--- src/rtl/keypad_decoder_pkg.sv ---
`default_nettype none
`timescale 1ns/1ps
// ============================================================================
// Module  : keypad_decoder_pkg
// Brief   : Shared key codes, keypad row/column constants and FSM state
//           encoding for the keypad front end.
// Revision: 1.0 - initial release
// ============================================================================
package keypad_decoder_pkg;

    // Decoded key codes
    localparam logic [3:0] KEY_0    = 4'h0;
    localparam logic [3:0] KEY_1    = 4'h1;
    localparam logic [3:0] KEY_2    = 4'h2;
    localparam logic [3:0] KEY_3    = 4'h3;
    localparam logic [3:0] KEY_4    = 4'h4;
    localparam logic [3:0] KEY_5    = 4'h5;
    localparam logic [3:0] KEY_6    = 4'h6;
    localparam logic [3:0] KEY_7    = 4'h7;
    localparam logic [3:0] KEY_8    = 4'h8;
    localparam logic [3:0] KEY_9    = 4'h9;
    localparam logic [3:0] KEY_STAR = 4'hA;
    localparam logic [3:0] KEY_HASH = 4'hB;
    localparam logic [3:0] KEY_NONE = 4'hF;

    // Row one-hot values (conv8[3:0])
    localparam logic [3:0] ROW_0 = 4'b0001;
    localparam logic [3:0] ROW_1 = 4'b0010;
    localparam logic [3:0] ROW_2 = 4'b0100;
    localparam logic [3:0] ROW_3 = 4'b1000;

    // Column one-hot values (conv8[7:4]); bit 7 is never a legal column
    localparam logic [3:0] COL_0 = 4'b0100;
    localparam logic [3:0] COL_1 = 4'b0010;
    localparam logic [3:0] COL_2 = 4'b0001;

    // Debounce FSM states
    typedef enum logic [1:0] {
        ST_IDLE         = 2'd0,
        ST_PRESS_WAIT   = 2'd1,
        ST_HELD         = 2'd2,
        ST_RELEASE_WAIT = 2'd3
    } kp_state_e;

endpackage
`default_nettype wire

--- src/rtl/keypad_decoder_kp_code_map.sv ---
`default_nettype none
`timescale 1ns/1ps
// ============================================================================
// Module  : kp_code_map
// Brief   : Combinational keypad code decoder. Legal codes have exactly one
//           row bit and one of the three column bits set; anything else
//           reports legal=0 and code=KEY_NONE.
// Revision: 1.0 - initial release
// ============================================================================
module kp_code_map (
    input  logic [7:0] conv8,
    output logic       legal,
    output logic [3:0] code
);
    import keypad_decoder_pkg::*;

    // Full-code lookup: a single table covers both legality and mapping
    always_comb begin
        legal = 1'b1;
        code  = KEY_NONE;
        case (conv8)
            {COL_0, ROW_0}: code = KEY_1;
            {COL_1, ROW_0}: code = KEY_2;
            {COL_2, ROW_0}: code = KEY_3;
            {COL_0, ROW_1}: code = KEY_4;
            {COL_1, ROW_1}: code = KEY_5;
            {COL_2, ROW_1}: code = KEY_6;
            {COL_0, ROW_2}: code = KEY_7;
            {COL_1, ROW_2}: code = KEY_8;
            {COL_2, ROW_2}: code = KEY_9;
            {COL_0, ROW_3}: code = KEY_HASH;
            {COL_1, ROW_3}: code = KEY_0;
            {COL_2, ROW_3}: code = KEY_STAR;
            default: begin
                legal = 1'b0;
                code  = KEY_NONE;
            end
        endcase
    end

endmodule
`default_nettype wire

--- src/rtl/keypad_decoder.sv ---
`default_nettype none
`timescale 1ns/1ps
// ============================================================================
// Module  : keypad_decoder
// Brief   : Synchronises and debounces the raw keypad code and emits one
//           key_valid pulse per physical press. Optional key_err output is
//           enabled by defining KEYPAD_ERR_EN.
// Revision: 1.0 - initial release
// ============================================================================
module keypad_decoder #(
    parameter int DEB_PRESS   = 20,
    parameter int DEB_RELEASE = 8,
    parameter int CNT_W       = 8
) (
    input  logic       clock,
    input  logic       reset,
    input  logic [7:0] conv8,
    output logic [3:0] key_code,
    output logic       key_valid,
    output logic       key_held
`ifdef KEYPAD_ERR_EN
    ,
    output logic       key_err
`endif
);
    import keypad_decoder_pkg::*;

    localparam logic [CNT_W-1:0] PRESS_LAST   = CNT_W'(DEB_PRESS - 1);
    localparam logic [CNT_W-1:0] RELEASE_LAST = CNT_W'(DEB_RELEASE - 1);
    localparam logic [CNT_W-1:0] CNT_MAX      = {CNT_W{1'b1}};

    logic [7:0]       sync1_q;
    logic [7:0]       s8_q;
    kp_state_e        state_q, state_d;
    logic [7:0]       cand_q, cand_d;
    logic [CNT_W-1:0] cnt_q, cnt_d;
    logic [CNT_W-1:0] cnt_inc;
    logic [3:0]       key_code_q, key_code_d;
    logic             key_valid_q, key_valid_d;
    logic             key_held_q, key_held_d;
`ifdef KEYPAD_ERR_EN
    logic             key_err_q, key_err_d;
`endif
    logic             map_legal;
    logic [3:0]       map_code;

    // The candidate only reaches the end of PRESS_WAIT if s8 still equals it,
    // so decoding the candidate is the same as decoding s8 at acceptance.
    kp_code_map u_map (
        .conv8 (cand_q),
        .legal (map_legal),
        .code  (map_code)
    );

    assign cnt_inc = (cnt_q == CNT_MAX) ? cnt_q : cnt_q + CNT_W'(1);

    // Two-flop synchroniser for the asynchronous keypad lines
    always_ff @(posedge clock or negedge reset) begin
        if (!reset) begin
            sync1_q <= 8'h00;
            s8_q    <= 8'h00;
        end else begin
            sync1_q <= conv8;
            s8_q    <= sync1_q;
        end
    end

    // Debounce FSM next-state, counter and registered-output logic
    always_comb begin
        state_d     = state_q;
        cand_d      = cand_q;
        cnt_d       = cnt_q;
        key_code_d  = key_code_q;
        key_valid_d = 1'b0;
`ifdef KEYPAD_ERR_EN
        key_err_d   = 1'b0;
`endif
        case (state_q)
            ST_IDLE: begin
                cnt_d = '0;
                if (s8_q != 8'h00) begin
                    state_d = ST_PRESS_WAIT;
                    cand_d  = s8_q;
                end
            end
            ST_PRESS_WAIT: begin
                if (s8_q == cand_q) begin
                    if (cnt_q == PRESS_LAST) begin
                        // Illegal codes still go HELD so they must be released
                        state_d = ST_HELD;
                        if (map_legal) begin
                            key_valid_d = 1'b1;
                            key_code_d  = map_code;
                        end else begin
`ifdef KEYPAD_ERR_EN
                            key_err_d = 1'b1;
`endif
                        end
                    end else begin
                        cnt_d = cnt_inc;
                    end
                end else begin
                    state_d = ST_IDLE;
                    cnt_d   = '0;
                end
            end
            ST_HELD: begin
                if (s8_q == 8'h00) begin
                    state_d = ST_RELEASE_WAIT;
                    cnt_d   = '0;
                end
            end
            ST_RELEASE_WAIT: begin
                if (s8_q == 8'h00) begin
                    if (cnt_q == RELEASE_LAST) begin
                        state_d = ST_IDLE;
                    end else begin
                        cnt_d = cnt_inc;
                    end
                end else begin
                    // Release bounce: back to HELD without a new pulse
                    state_d = ST_HELD;
                end
            end
            default: begin
                state_d = ST_IDLE;
                cnt_d   = '0;
            end
        endcase
        key_held_d = (state_d == ST_HELD) || (state_d == ST_RELEASE_WAIT);
    end

    // State, counter and output registers
    always_ff @(posedge clock or negedge reset) begin
        if (!reset) begin
            state_q     <= ST_IDLE;
            cand_q      <= 8'h00;
            cnt_q       <= '0;
            key_code_q  <= 4'h0;
            key_valid_q <= 1'b0;
            key_held_q  <= 1'b0;
`ifdef KEYPAD_ERR_EN
            key_err_q   <= 1'b0;
`endif
        end else begin
            state_q     <= state_d;
            cand_q      <= cand_d;
            cnt_q       <= cnt_d;
            key_code_q  <= key_code_d;
            key_valid_q <= key_valid_d;
            key_held_q  <= key_held_d;
`ifdef KEYPAD_ERR_EN
            key_err_q   <= key_err_d;
`endif
        end
    end

    assign key_code  = key_code_q;
    assign key_valid = key_valid_q;
    assign key_held  = key_held_q;
`ifdef KEYPAD_ERR_EN
    assign key_err   = key_err_q;
`endif

endmodule
`default_nettype wire

--- config.mk ---
export PLATFORM = asap7
export DESIGN_NAME = keypad_decoder
export DESIGN_NICKNAME = d
export VERILOG_FILES = /design/src/rtl/keypad_decoder_pkg.sv /design/src/rtl/keypad_decoder_kp_code_map.sv /design/src/rtl/keypad_decoder.sv
export SDC_FILE = /design/constraint.sdc
export NUM_CORES = 1
export LEC_CHECK = 0
export ABC_AREA = 1
export CORE_MARGIN = 1.2
export CORE_UTILIZATION = 30
export CORNER = TC
export DETAILED_ROUTE_END_ITERATION = 16
export DONT_BUFFER_PORTS = 1
export PLACE_DENSITY_LB_ADDON = 0.05
export SLEW_MARGIN = 10
export SYNTH_ARGS = -nofsm -noshare
export SYNTH_HDL_FRONTEND = slang
export SYNTH_SLANG_ARGS = --single-unit
--- constraint.sdc ---
# times in ps, capacitances in fF
create_clock -name clock -period 265 [get_ports clock]
set_input_delay 26.5 -clock clock [delete_from_list [all_inputs] [get_ports clock]]
set_output_delay 26.5 -clock clock [all_outputs]
set_load 10 [all_outputs]
# --- Word level (Yosys, flattened, before mapping) ---
# Index checks and enable logic that the tools add are counted.
op_classes:
  n_mux: 20
  n_bitwise: 0
  shifts: 0
  n_eq_ne: 25
  div_mod_pow: 0
  order_cmp: 0
  addsub: 1
  mul: 0
  n_reduce_logical: 8
ops:
  columns: ["cell", "count"]
  rows:
  - ["2-to-1 mux 8 bit", 6]
  - ["one-hot mux 4 bit (12 select lines)", 1]
  - ["equality test 8 x 5 -> 1 bit, second input constant", 5]
  - ["equality test 8 x 6 -> 1 bit, second input constant", 4]
  - ["equality test 8 x 7 -> 1 bit, second input constant", 4]
  - ["one-hot mux 8 bit (4 select lines)", 1]
  - ["2-to-1 mux 2 bit", 6]
  - ["OR reduction 12 bit", 1]
  - ["adder 8 x 1 -> 8 bit, second input constant", 1]
  - ["equality test 2 bit, second input constant", 4]
  - ["equality test 8 x 3 -> 1 bit, second input constant", 1]
  - ["equality test 8 bit", 1]
  - ["equality test 8 bit, second input constant", 1]
  - ["zero test 8 bit", 1]
  - ["one-hot mux 2 bit (4 select lines)", 1]
  - ["AND reduction 4 bit", 2]
  - ["nonzero test 8 bit", 1]
  - ["!= test 2 bit, second input constant", 3]
  - ["2-to-1 mux 1 bit", 5]
  - ["!= test 3 bit, second input constant", 1]
  - ["equality test 2 x 1 -> 1 bit, second input constant", 1]
  - ["zero test 2 bit", 1]
  - ["AND reduction 2 bit", 1]
  - ["logical OR 1 bit", 1]
word_totals:
  register_bits: 40
  mem_bits_rw: 0
  latch_bits: 0
  elab_cells: 62
  romBits: 0
  memories: 0
  input_bits: 10

# --- Depth between registers and ports, before layout ---
# Gate-level depths: netlist (run 1).
logic_depth:
  word_depth: 7
  mapped_depth: 11
  mapped_depth_nobuf: 10

# --- Hierarchy ---
# A second synthesis (run 1) with hierarchy kept.
unflattened:
  hier_cells: 294
  area_unflattened_um2: 40.737
by_module_without_submodules:
  columns: ["mod", "seq_area_each_um2", "n_inst", "area_per_inst_um2", "cells_each"]
  rows:
  - ["keypad_decoder", 14.784, 1, 32.892, 222]
  - ["kp_code_map", 0.000, 1, 7.844, 72]

# --- Worst setup path before layout (run 1) ---
# No wires, ideal clock.
synth_timing:
  kind: "flip-flop to flip-flop"
  from: "reg cand_q[5]"
  to: "reg cnt_q[5]"
  n_path_buf: 1
  path_stages_with_launch: 10
  t_arrival_ps: 266.6
  setup_time_ps: 24.0
  slack_ps: -25.6
  synth_period_minus_slack_ps: 290.6
  path_cell_list: "DFFASRHQNx1 -> XOR2x1 -> NOR2x1 -> NAND2x2 -> NOR2x2 -> NAND2x2 -> OAI21x1 -> BUFx12f -> NAND2x2 -> OAI21x1"
synth_between:
  elab_chain_cells: 3
synth_rtl:
  columns: ["element", "line", "rtl"]
  rows:
  - ["from (decl)", "keypad_decoder.sv:35", "logic [7:0] cand_q, cand_d;"]
  - ["from (signal assigned)", "keypad_decoder.sv:147", "cand_q <= cand_d;"]
  - ["equality test 8 bit *", "keypad_decoder.sv:87", "if (s8_q == cand_q) begin"]
  - ["!= test 3 bit (no source line) / 2-to-1 mux 8 bit (equally long branches)", null, null]
  - ["AND reduction 4 bit (no source line) / one-hot mux 8 bit (4 select lines) (equally long branches)", null, null]
  - ["to (signal assigned)", "keypad_decoder.sv:148", "cnt_q <= cnt_d;"]
  - ["to (decl)", "keypad_decoder.sv:36", "logic [CNT_W-1:0] cnt_q, cnt_d;"]
# Mark *: on every way between the ends. The rest lies on a longest branch, timed or not.
# A chain may end at the register's enable or synchronous reset.

# --- Worst setup path after layout (run 1) ---
layout_timing:
  from: "reg cand_q[4]"
  to: "reg cnt_q[3]"
# The elaborated chain is that of the path after synthesis.

==> qor.yml, run 1 <==
status:
  status: "finished, violations left"
  violations: "negative hold slack, negative setup slack"
detailed_routing:
  vias: 2311
  drc: 0
  route.m3.wl_um: 300
  first_pass_iters: 4
  routed.top_layer: "M5"
  m2Wirelength_um: 261
  wl_per_cell_um: 1.31
  postRouteAntennaNets: 0
  routed_wl_um: 603
  vias_per_cell: 5.02
  dr.first_iter.drc_count: 32
  wl_m4_um: 23
timing:
  post-route-period-util_pct: 104
  rsz0062_at_grt: "yes"
  drv_slew: 0
  worst_slew_pin_slew_ps: 184
  clock.fmax_mhz: 3640
  relSlewSlack_pct: 42.5
  tns_ps: -90.1
  fin_crit_ps: 275
  hold_violations: 9
  setup_viol: 12
  skew_ps: 4.16
  hold_ws_ps: -4.75
  setup_slack_ps: -9.78
die:
  die-width_um: 13.1
  rows: 39
  num_io_pins: 16
  die_h_um: 13.1
  die_area_um2: 172
  initial_core_util_pct: 30.8
  core_area_um2: 112
final_layout:
  seq_area_um2: 14.8
  finalNetCount: 391
  final_common_cell: "BUFx3"
  multi_input_area_um2: 17.5
  antennaDiodeCount: 0
  num-fill-cells: 616
  layout_common_cells: "52 x BUFx3, 49 x NAND2x1, 40 x INVx1, 39 x DFFASRHQNx1, 39 x TIEHIx1"
  areaGrowthSynthToFinish_pct: 35.5
  drive_gt1_share_pct: 34.6
yosys:
  synth-seq-cells: 39
  avgSynthCellArea_um2: 0.138
  yosysSeqAreaShare_pct: 42.8
  syn_area_um2: 34.5
  ys.warnings.count: 1
  netlist.top_cell.by_area: "DFFASRHQNx1"
  synth_top_area_share_pct: 42.8
  postSynthCellCount: 251
  synth.distinct_cells: 26
  synthTopCellsByArea: "DFFASRHQNx1 43%, NAND2x1 13%, NOR2x1 6.6%, OAI21x1 6.4%, INVx1 5.3%"
power_and_ir_drop:
  pwr_density_cell_nw_per_um2: 12200
  clkPwrFrac_pct: 20.7
  peakVddDrop_mv: 4.53
  sw_frac_of_total_pct: 40.3
  switchingPower_mw: 0.231
  pwr-share-comb_pct: 47.5
  p_leak_nw: 36.5
  power.internal_mw: 0.341
  sequentialPowerShare_pct: 31.8
clock_tree:
  numCtsBuffers: 5
  insertion_delay_ps: 58
  cts_buffer_depth: 2
  cts_tree: "done"
  cts.clk_slew.worst_paths_ps: 26
  root_buffer: "BUFx4"
  cts_sinks: 39
  htreeDepth: 2
setup_path:
  criticalPathCategory: "reg -> reg"
  start_kind: "register"
  critPathRequiredTime_ps: 306
  cp_slowest_cell: "DFFASRHQNx1"
  arrival_ps: 316
  r2r_slack_ps: -10
  crit_buf_inv: 2
  end_kind: "register"
  worstPathMaxFanout: 6
  cp_cell_sequence: "BUFx3, XOR2x1, NOR2x1, NAND2x2, NOR2x2, NAND2x2, OAI21x1, BUFx6f, NAND2x1, OAI21x1"
  max_stage_delay_ps: 69
  cp_top_family: "simple AND/OR/NAND/NOR gates"
place:
  dp_hpwl_um: 446
  place.gp.congestion: 0.531
  portBuffers: 0
  place_ws_ps: -19.4
global_routing:
  grt_max_degree: 40
  track_usage_pct: 4.51
  first_global_vias: 2239
  grt_pass1_wl_um: 1020
  overflow: 0
hold_path:
  min_path_type: "in -> async"
flow_run:
  maxCapViolations: 0
## sequential cells by signal (all words and copies together) (netlist names)
register / count
cand_q: 8
cnt_q: 8
s8_q: 8
sync1_q: 8
key_code: 4
key_held: 1
key_valid: 1
state_q: 1
## cells by family (layout without fill, tap and decap cells)
logic type	Yosys count	after routing	synth area share, %
buffers and inverters	49	142	7.68
other	1	39	0.127
flip-flops	39	39	42.8
AND/OR/NAND/NOR	108	108	30.7
XOR/XNOR	11	11	5.32
AO/OA/AOI/OAI	43	43	13.4
## power by group through the flow
stage | Clock, mW | Sequential (mW) | Combinational, mW
2_1_floorplan | 0 | 0.188 | 0.174
3_3_place_gp | 0 | 0.187 | 0.248
3_5_place_dp | 0 | 0.187 | 0.247
4_1_cts | 0.123 | 0.182 | 0.269
5_1_grt | 0.127 | 0.184 | 0.286
6_report | 0.118 | 0.182 | 0.272
## cell usage after synthesis
cell / n
BUFx2: 2
OR3x1: 2
OA21x2: 6
INVx1: 42
NAND2x1: 53
AND2x2: 3
AO22x1: 1
NAND3x1: 5
NOR3x1: 3
BUFx12f: 1
OR4x1: 1
AOI21x1: 4
TIEHIx1: 1
AND3x1: 4
NOR2x2: 3
AND4x1: 2
XOR2x1: 5
AOI22x1: 1
NAND2x2: 6
BUFx6f: 2
NOR2x1: 26
INVx2: 2
AO21x1: 12
OAI21x1: 19
XOR2x2: 6
DFFASRHQNx1: 39
## final cells by class
cell class | instances | share of cell area [%]
flip-flops and latches | 39 | 31.6
clock buffers | 6 | 1.53
multi-input cells | 162 | 37.4
clock inverters | 2 | 0.374
inverters | 44 | 4.24
tie cells | 39 | 3.64
repair buffers | 90 | 16.4
well taps | 78 | 4.86
## path summary, 6_finish.rpt
check / start / to / cells after the start
worst max-delay path: cand_q[4] / cnt_q[3] / 10
worst min-delay path: reset / key_code[0] / 1
worst max register to register: cand_q[4] / cnt_q[3] / 10
worst min register to register: sync1_q[1] / s8_q[1] / 1
max in group asynchronous: reset / cnt_q[1] / 1
min in group clock: conv8[4] / sync1_q[4] / 4
## stage by stage
step	cell area (µm²)	power, mW	hold slack, ps	utilization (%)	cells
final	46.8	0.572	-4.75	41.8	460
after CTS	46.6	0.574	1.06	41.6	459
after global placement	42.8	0.434	6.31	38.2	414
after global routing	46.8	0.597	1.19	41.8	460
after detailed placement	42.8	0.434	6.59	38.2	414
after floorplan	36.4	0.362	5.34	-	289
## worst register-to-register path, stage delays in order, from the launching register on
cell and delay, ps:
DFFASRHQNx1 69, BUFx3 26, XOR2x1 25, NOR2x1 18
NAND2x2 15, NOR2x2 18, NAND2x2 12, OAI21x1 24
BUFx6f 29, NAND2x1 14, OAI21x1 8
## routing by layer
metal  track usage, %  vias to the layer above
M1                  -                      980
M2               10.3                     1272
M3               8.77                       44
M4               1.42                       15
M5               1.53                        0
M6                  0                        0
M7                  0                        -
## timing repair
item / 4_1_cts / 5_1_grt
endpoints found under the setup margin: 12 / 14
setup buffers: 3 / 1
hold endpoints to repair: 47 / 0
hold buffers: 33 / 0
pin swaps: 8 / 11
resized for setup: 4 / 2
cloned: 1 / 0
No activity file was read; power rests on OpenSTA's default activity.
==> run 2, diff against run 1 <==
--- a/config.mk
+++ b/config.mk
@@ -11,6 +11,7 @@
 export CORNER = TC
 export DETAILED_ROUTE_END_ITERATION = 16
 export DONT_BUFFER_PORTS = 1
+export HOLD_SLACK_MARGIN = 10.0
 export PLACE_DENSITY_LB_ADDON = 0.05
 export SLEW_MARGIN = 10
 export SYNTH_ARGS = -nofsm -noshare
==> qor.yml, run 2 (synthesis gave the netlist of run 1 again) <==
status:
  status: "finished, violations left"
  violations: "negative setup slack"
timing:
  skew_ps: 4.16  # -0.0000400 ps
  post-route-period-util_pct: 104  # +0.12 points
  hold_violations: 0  # -9
  worst_slew_pin_slew_ps: 185  # +0.627 ps
  setup_slack_ps: -10.1  # -0.321 ps
  relSlewSlack_pct: 42.3  # -0.20 points
  rsz0062_at_grt: "yes"
  setup_viol: 12  # unchanged
  clock.fmax_mhz: 3630  # -0.12%
  drv_slew: 0  # unchanged
  fin_crit_ps: 275  # +0.321 ps
clock_tree:
  htreeDepth: 2  # unchanged
  cts_sinks: 39  # unchanged
  numCtsBuffers: 5  # unchanged
  cts_tree: "done"
  insertion_delay_ps: 58  # about the same
  cts_buffer_depth: 2  # unchanged
  cts.clk_slew.worst_paths_ps: 26  # about the same
  root_buffer: "BUFx4"
die:
  die-width_um: 13.1  # unchanged
  num_io_pins: 16  # unchanged
  core_area_um2: 112  # unchanged
  initial_core_util_pct: 30.8  # unchanged
  die_h_um: 13.1  # unchanged
  die_area_um2: 172  # unchanged
  rows: 39  # unchanged
detailed_routing:
  route.m3.wl_um: 301  # +0.33%
  first_pass_iters: 4  # unchanged
  postRouteAntennaNets: 0  # unchanged
  dr.first_iter.drc_count: 33  # +3.1%
  routed_wl_um: 603  # unchanged
  m2Wirelength_um: 263  # +0.77%
  wl_per_cell_um: 1.31  # -0.22%
  drc: 0  # unchanged
  vias_per_cell: 5.00  # -0.52%
  vias: 2304  # -0.30%
  wl_m4_um: 22  # -4.3%
global_routing:
  grt_max_degree: 40  # unchanged
  track_usage_pct: 4.51  # about the same
  first_global_vias: 2243  # +0.18%
  grt_pass1_wl_um: 1020  # +0.20%
  overflow: 0  # unchanged
final_layout:
  num-fill-cells: 617  # +0.16%
  final_common_cell: "BUFx3"
  antennaDiodeCount: 0  # unchanged
  drive_gt1_share_pct: 34.7  # +0.17 points
  finalNetCount: 392  # +0.26%
  areaGrowthSynthToFinish_pct: 35.7
  stdcell_count: 461  # +0.22%
  utilization_pct: 41.8  # +0.065 points
  layout_common_cells: "52 x BUFx3, 49 x NAND2x1, 40 x INVx1, 39 x DFFASRHQNx1, 39 x TIEHIx1"
place:
  portBuffers: 0  # unchanged
  dp.cells: 414  # unchanged
  place.gp.congestion: 0.531  # unchanged
  dp_hpwl_um: 446  # unchanged
setup_path:
  end_kind: "register"
  worstPathMaxFanout: 6  # unchanged
  cp-startpoint: "cand_q[4]"
  cp_cell_sequence: "BUFx3, XOR2x1, NOR2x1, NAND2x2, NOR2x2, NAND2x2, OAI21x1, BUFx6f, NAND2x1, OAI21x1"
  crit_buf_inv: 2  # unchanged
  regToRegStartpoint: "cand_q[4]"
  critPathRequiredTime_ps: 306  # about the same
  max_stage_delay_ps: 69  # about the same
  criticalPathCategory: "reg -> reg"
  arrival_ps: 316  # about the same
  start_kind: "register"
  cp_slowest_cell: "DFFASRHQNx1"
  cp_top_family: "simple AND/OR/NAND/NOR gates"
power_and_ir_drop:
  p_leak_nw: 36.6  # +0.19%
  pwr_density_cell_nw_per_um2: 12200  # -0.13%
  peakVddDrop_mv: 4.53  # about the same
  total_power_mw: 0.572  # about the same
flow_run:
  maxCapViolations: 0  # unchanged
hold_path:
  min_path_type: "in -> async"
-- run 2: cell types whose count changed in the layout (fill, tap and decap cells not counted), sizes merged --
cell  change
BUF       +1
-- run 2: per-layer routing --
layer	GRT usage [%]	vias up	part of all wire, %
M1	-	982	-
M2	10.3	1267	44
M3	8.86	42	50
M4	1.42	13	3.6
M5	1.41	0	2.5
M6	0	0	0
M7	0	-	0
-- run 2: where the power goes --
part / internal (mW) / switching (mW) / total, mW
Clock: 0.0536 / 0.0649 / 0.118
Combinational: 0.131 / 0.141 / 0.272
Sequential: 0.157 / 0.0247 / 0.182
-- run 2: worst reg2reg max path: stages, from the launching register on --
cell and delay, ps:
DFFASRHQNx1 69, BUFx3 26, XOR2x1 25, NOR2x1 18
NAND2x2 15, NOR2x2 18, NAND2x2 12, OAI21x1 24
BUFx6f 29, NAND2x1 14, OAI21x1 8
-- run 2: what timing repair did --
action | in CTS | in global routing
hold buffers | 34 | 0
endpoints found under the hold margin | 47 | 0
pin swaps | 8 | 11
endpoints found under the setup margin | 12 | 14
cloned | 1 | 0
setup buffers | 3 | 1
gates resized for setup | 4 | 2
-- run 2: final timing paths --
check                              endpoint  slack (ps)  cells past startpoint
worst max-delay path               cnt_q[3]         -10                     10
worst min-delay path            key_code[0]          11                      2
worst max register to register     cnt_q[3]         -10                     10
worst min register to register      s8_q[1]          46                      1
max in group asynchronous          cnt_q[1]         209                      2
min in group clock               sync1_q[4]          17                      4
-- run 2: layout make-up --
class | count | area [µm²] | share of cell area (%)
tie cells | 39 | 1.71 | 3.64
well taps | 78 | 2.27 | 4.85
repair buffers | 91 | 7.76 | 16.5
clock inverters | 2 | 0.175 | 0.373
flip-flops and latches | 39 | 14.8 | 31.5
multi-input cells | 162 | 17.5 | 37.3
inverters | 44 | 1.98 | 4.23
clock buffers | 6 | 0.714 | 1.52
-- run 2: stage by stage --
| step | worst slack (ps) | hold WS (ps) | area [µm²] | TNS, ps |
|---|---|---|---|---|
| after floorplan | -25.6 | 5.34 | 36.4 | -183 |
| after global placement | -19.5 | 6.31 | 42.8 | -112 |
| after detailed placement | -19.4 | 6.59 | 42.8 | -116 |
| after CTS | -12.1 | 14.6 | 46.7 | -126 |
| after global routing | -22.3 | 14.3 | 46.9 | -252 |
| final | -10.1 | 11.4 | 46.9 | -92.6 |
==> run 3, diff against run 2 <==
--- a/config.mk
+++ b/config.mk
@@ -9,10 +9,12 @@
 export CORE_MARGIN = 1.2
 export CORE_UTILIZATION = 30
 export CORNER = TC
+export CTS_CLUSTER_SIZE = 10
 export DETAILED_ROUTE_END_ITERATION = 16
 export DONT_BUFFER_PORTS = 1
 export HOLD_SLACK_MARGIN = 10.0
 export PLACE_DENSITY_LB_ADDON = 0.05
+export SKIP_CTS_REPAIR_TIMING = 1
 export SLEW_MARGIN = 10
 export SYNTH_ARGS = -nofsm -noshare
 export SYNTH_HDL_FRONTEND = slang
==> qor.yml, run 3 (synthesis gave the netlist of run 1 again) <==
final_layout:
  utilization_pct: 41.8  # unchanged
  antennaDiodeCount: 0  # unchanged
  drive_gt1_share_pct: 35.2  # +0.44 points
  finalNetCount: 390  # -0.51%
  final_area_um2: 46.9  # unchanged
  areaGrowthSynthToFinish_pct: 35.7  # unchanged
  final_common_cell: "BUFx3"
  seq_area_um2: 14.8  # unchanged
  stdcell_count: 459  # -0.43%
  layout_common_cells: "50 x BUFx3, 45 x NAND2x1, 40 x INVx1, 39 x DFFASRHQNx1, 39 x TIEHIx1"
  num-fill-cells: 620  # +0.49%
  multi_input_area_um2: 17.7  # +1.0%
timing:
  hold_ws_ps: 9.45  # -1.98 ps
  skew_ps: 4.40  # +0.246 ps
  clock.fmax_mhz: 3590  # -1.1%
  rsz0062_at_grt: "yes"
  hold_violations: 0  # unchanged
  setup_viol: 12  # unchanged
  drv_slew: 0  # unchanged
  relSlewSlack_pct: 43.1  # +0.79 points
  setup_slack_ps: -13.3  # -3.20 ps
  post-route-period-util_pct: 105  # +1.2 points
  fin_crit_ps: 278  # +3.20 ps
  worst_slew_pin_slew_ps: 182  # -2.53 ps
place:
  dp_hpwl_um: 446  # unchanged
  dp.cells: 414  # unchanged
  portBuffers: 0  # unchanged
  place.gp.congestion: 0.531  # unchanged
  placed_area_um2: 42.8  # unchanged
  place_ws_ps: -19.4  # unchanged
flow_run:
  maxCapViolations: 0  # unchanged
power_and_ir_drop:
  sw_frac_of_total_pct: 40.2  # -0.13 points
  sequentialPowerShare_pct: 32.0  # +0.2 points
  p_leak_nw: 36.4  # -0.41%
  pwr-share-comb_pct: 47.2  # -0.3 points
  pwr_density_cell_nw_per_um2: 12100  # -0.88%
  switchingPower_mw: 0.228  # -1.2%
  power.internal_mw: 0.339  # -0.67%
  clkPwrFrac_pct: 20.8  # about the same
  peakVddDrop_mv: 4.52  # -0.26%
detailed_routing:
  vias: 2302  # -0.087%
  vias_per_cell: 5.02  # +0.35%
  postRouteAntennaNets: 0  # unchanged
  wl_per_cell_um: 1.31  # +0.10%
  dr.first_iter.drc_count: 20  # -39%
  first_pass_iters: 2  # -2
  drc: 0  # unchanged
  routed_wl_um: 601  # -0.33%
setup_path:
  arrival_ps: 318  # +2 ps
  critPathRequiredTime_ps: 304  # -2 ps
  cp_cell_sequence: "XOR2x1, NOR2x1, NAND2x2, NOR2x2, NAND2x2, OAI21x1, BUFx6f, NAND2x1, OAI21x1"
  end_kind: "register"
  worstPathMaxFanout: 5  # -1
  max_stage_delay_ps: 85  # +16 ps
  start_kind: "register"
  criticalPathCategory: "reg -> reg"
  cp_slowest_cell: "DFFASRHQNx1"
die:
  num_io_pins: 16  # unchanged
  die_area_um2: 172  # unchanged
  rows: 39  # unchanged
  core_area_um2: 112  # unchanged
  die-width_um: 13.1  # unchanged
  initial_core_util_pct: 30.8  # unchanged
  die_h_um: 13.1  # unchanged
clock_tree:
  cts.clk_slew.worst_paths_ps: 27  # about the same
  htreeDepth: 2  # unchanged
  insertion_delay_ps: 58  # about the same
  cts_buffer_depth: 2  # unchanged
  cts_sinks: 39  # unchanged
  numCtsBuffers: 5  # unchanged
  root_buffer: "BUFx4"
  cts_tree: "done"
global_routing:
  grt_pass1_wl_um: 963  # -6.0%
  first_global_vias: 2047  # -8.7%
  overflow: 0  # unchanged
  grt_max_degree: 40  # unchanged
  track_usage_pct: 4.29  # -0.22 points
hold_path:
  min_path_type: "in -> async"
status:
  status: "finished, violations left"
  violations: "negative setup slack"
-- run 3: cell count changes in the layout (fill, tap and decap cells not counted), sizes merged --
cell,delta
BUF,-2
-- run 3: worst max-delay path, delay by kind of cell, from the launching register on --
kind,cells,cell delay [ps]
simple gates,5,74
xor+xnor,1,35
flops,1,85
buf+inv,1,29
compound gates,2,33
-- run 3: layer usage --
| metal | global-route usage [%] | routed length, µm | vias to the layer above |
|---|---|---|---|
| M7 | 0 | 0 | - |
| M6 | 0 | 0 | 0 |
| M5 | 1.41 | 13 | 0 |
| M4 | 1.49 | 27 | 13 |
| M3 | 8.24 | 296 | 44 |
| M2 | 9.83 | 263 | 1266 |
| M1 | - | - | 979 |
-- run 3: cell type report --
type | count | share of cell area (%)
tie cells | 39 | 3.64
clock buffers | 6 | 1.52
clock inverters | 2 | 0.373
flip-flops and latches | 39 | 31.5
multi-input cells | 162 | 37.7
inverters | 44 | 4.23
repair buffers | 89 | 16.2
well taps | 78 | 4.85
-- run 3: path summary, 6_finish.rpt --
check / startpoint / endpoint / slack [ps] / cells past startpoint
max: cand_q[0] / cnt_q[1] / -13 / 9
max reg2reg: cand_q[0] / cnt_q[1] / -13 / 9
min: reset / cand_q[2] / 9 / 2
min reg2reg: sync1_q[3] / s8_q[3] / 45 / 1
min in group clock: conv8[2] / sync1_q[2] / 16 / 4
max in group asynchronous: reset / cand_q[4] / 212 / 2
-- run 3: through the flow --
step | setup TNS [ps] | power (mW)
3_5_place_dp | -116 | 0.434
3_3_place_gp | -112 | 0.434
6_report | -115 | 0.567
5_1_grt | -264 | 0.592
2_1_floorplan | -183 | 0.362
4_1_cts | -136 | 0.553
-- run 3: power groups by stage --
stage | sequential, mW | clock, mW | combinational [mW]
finish | 0.182 | 0.118 | 0.267
global route | 0.184 | 0.127 | 0.281
CTS | 0.183 | 0.123 | 0.248
detailed placement | 0.187 | 0 | 0.247
global placement | 0.187 | 0 | 0.248
floorplan | 0.188 | 0 | 0.174
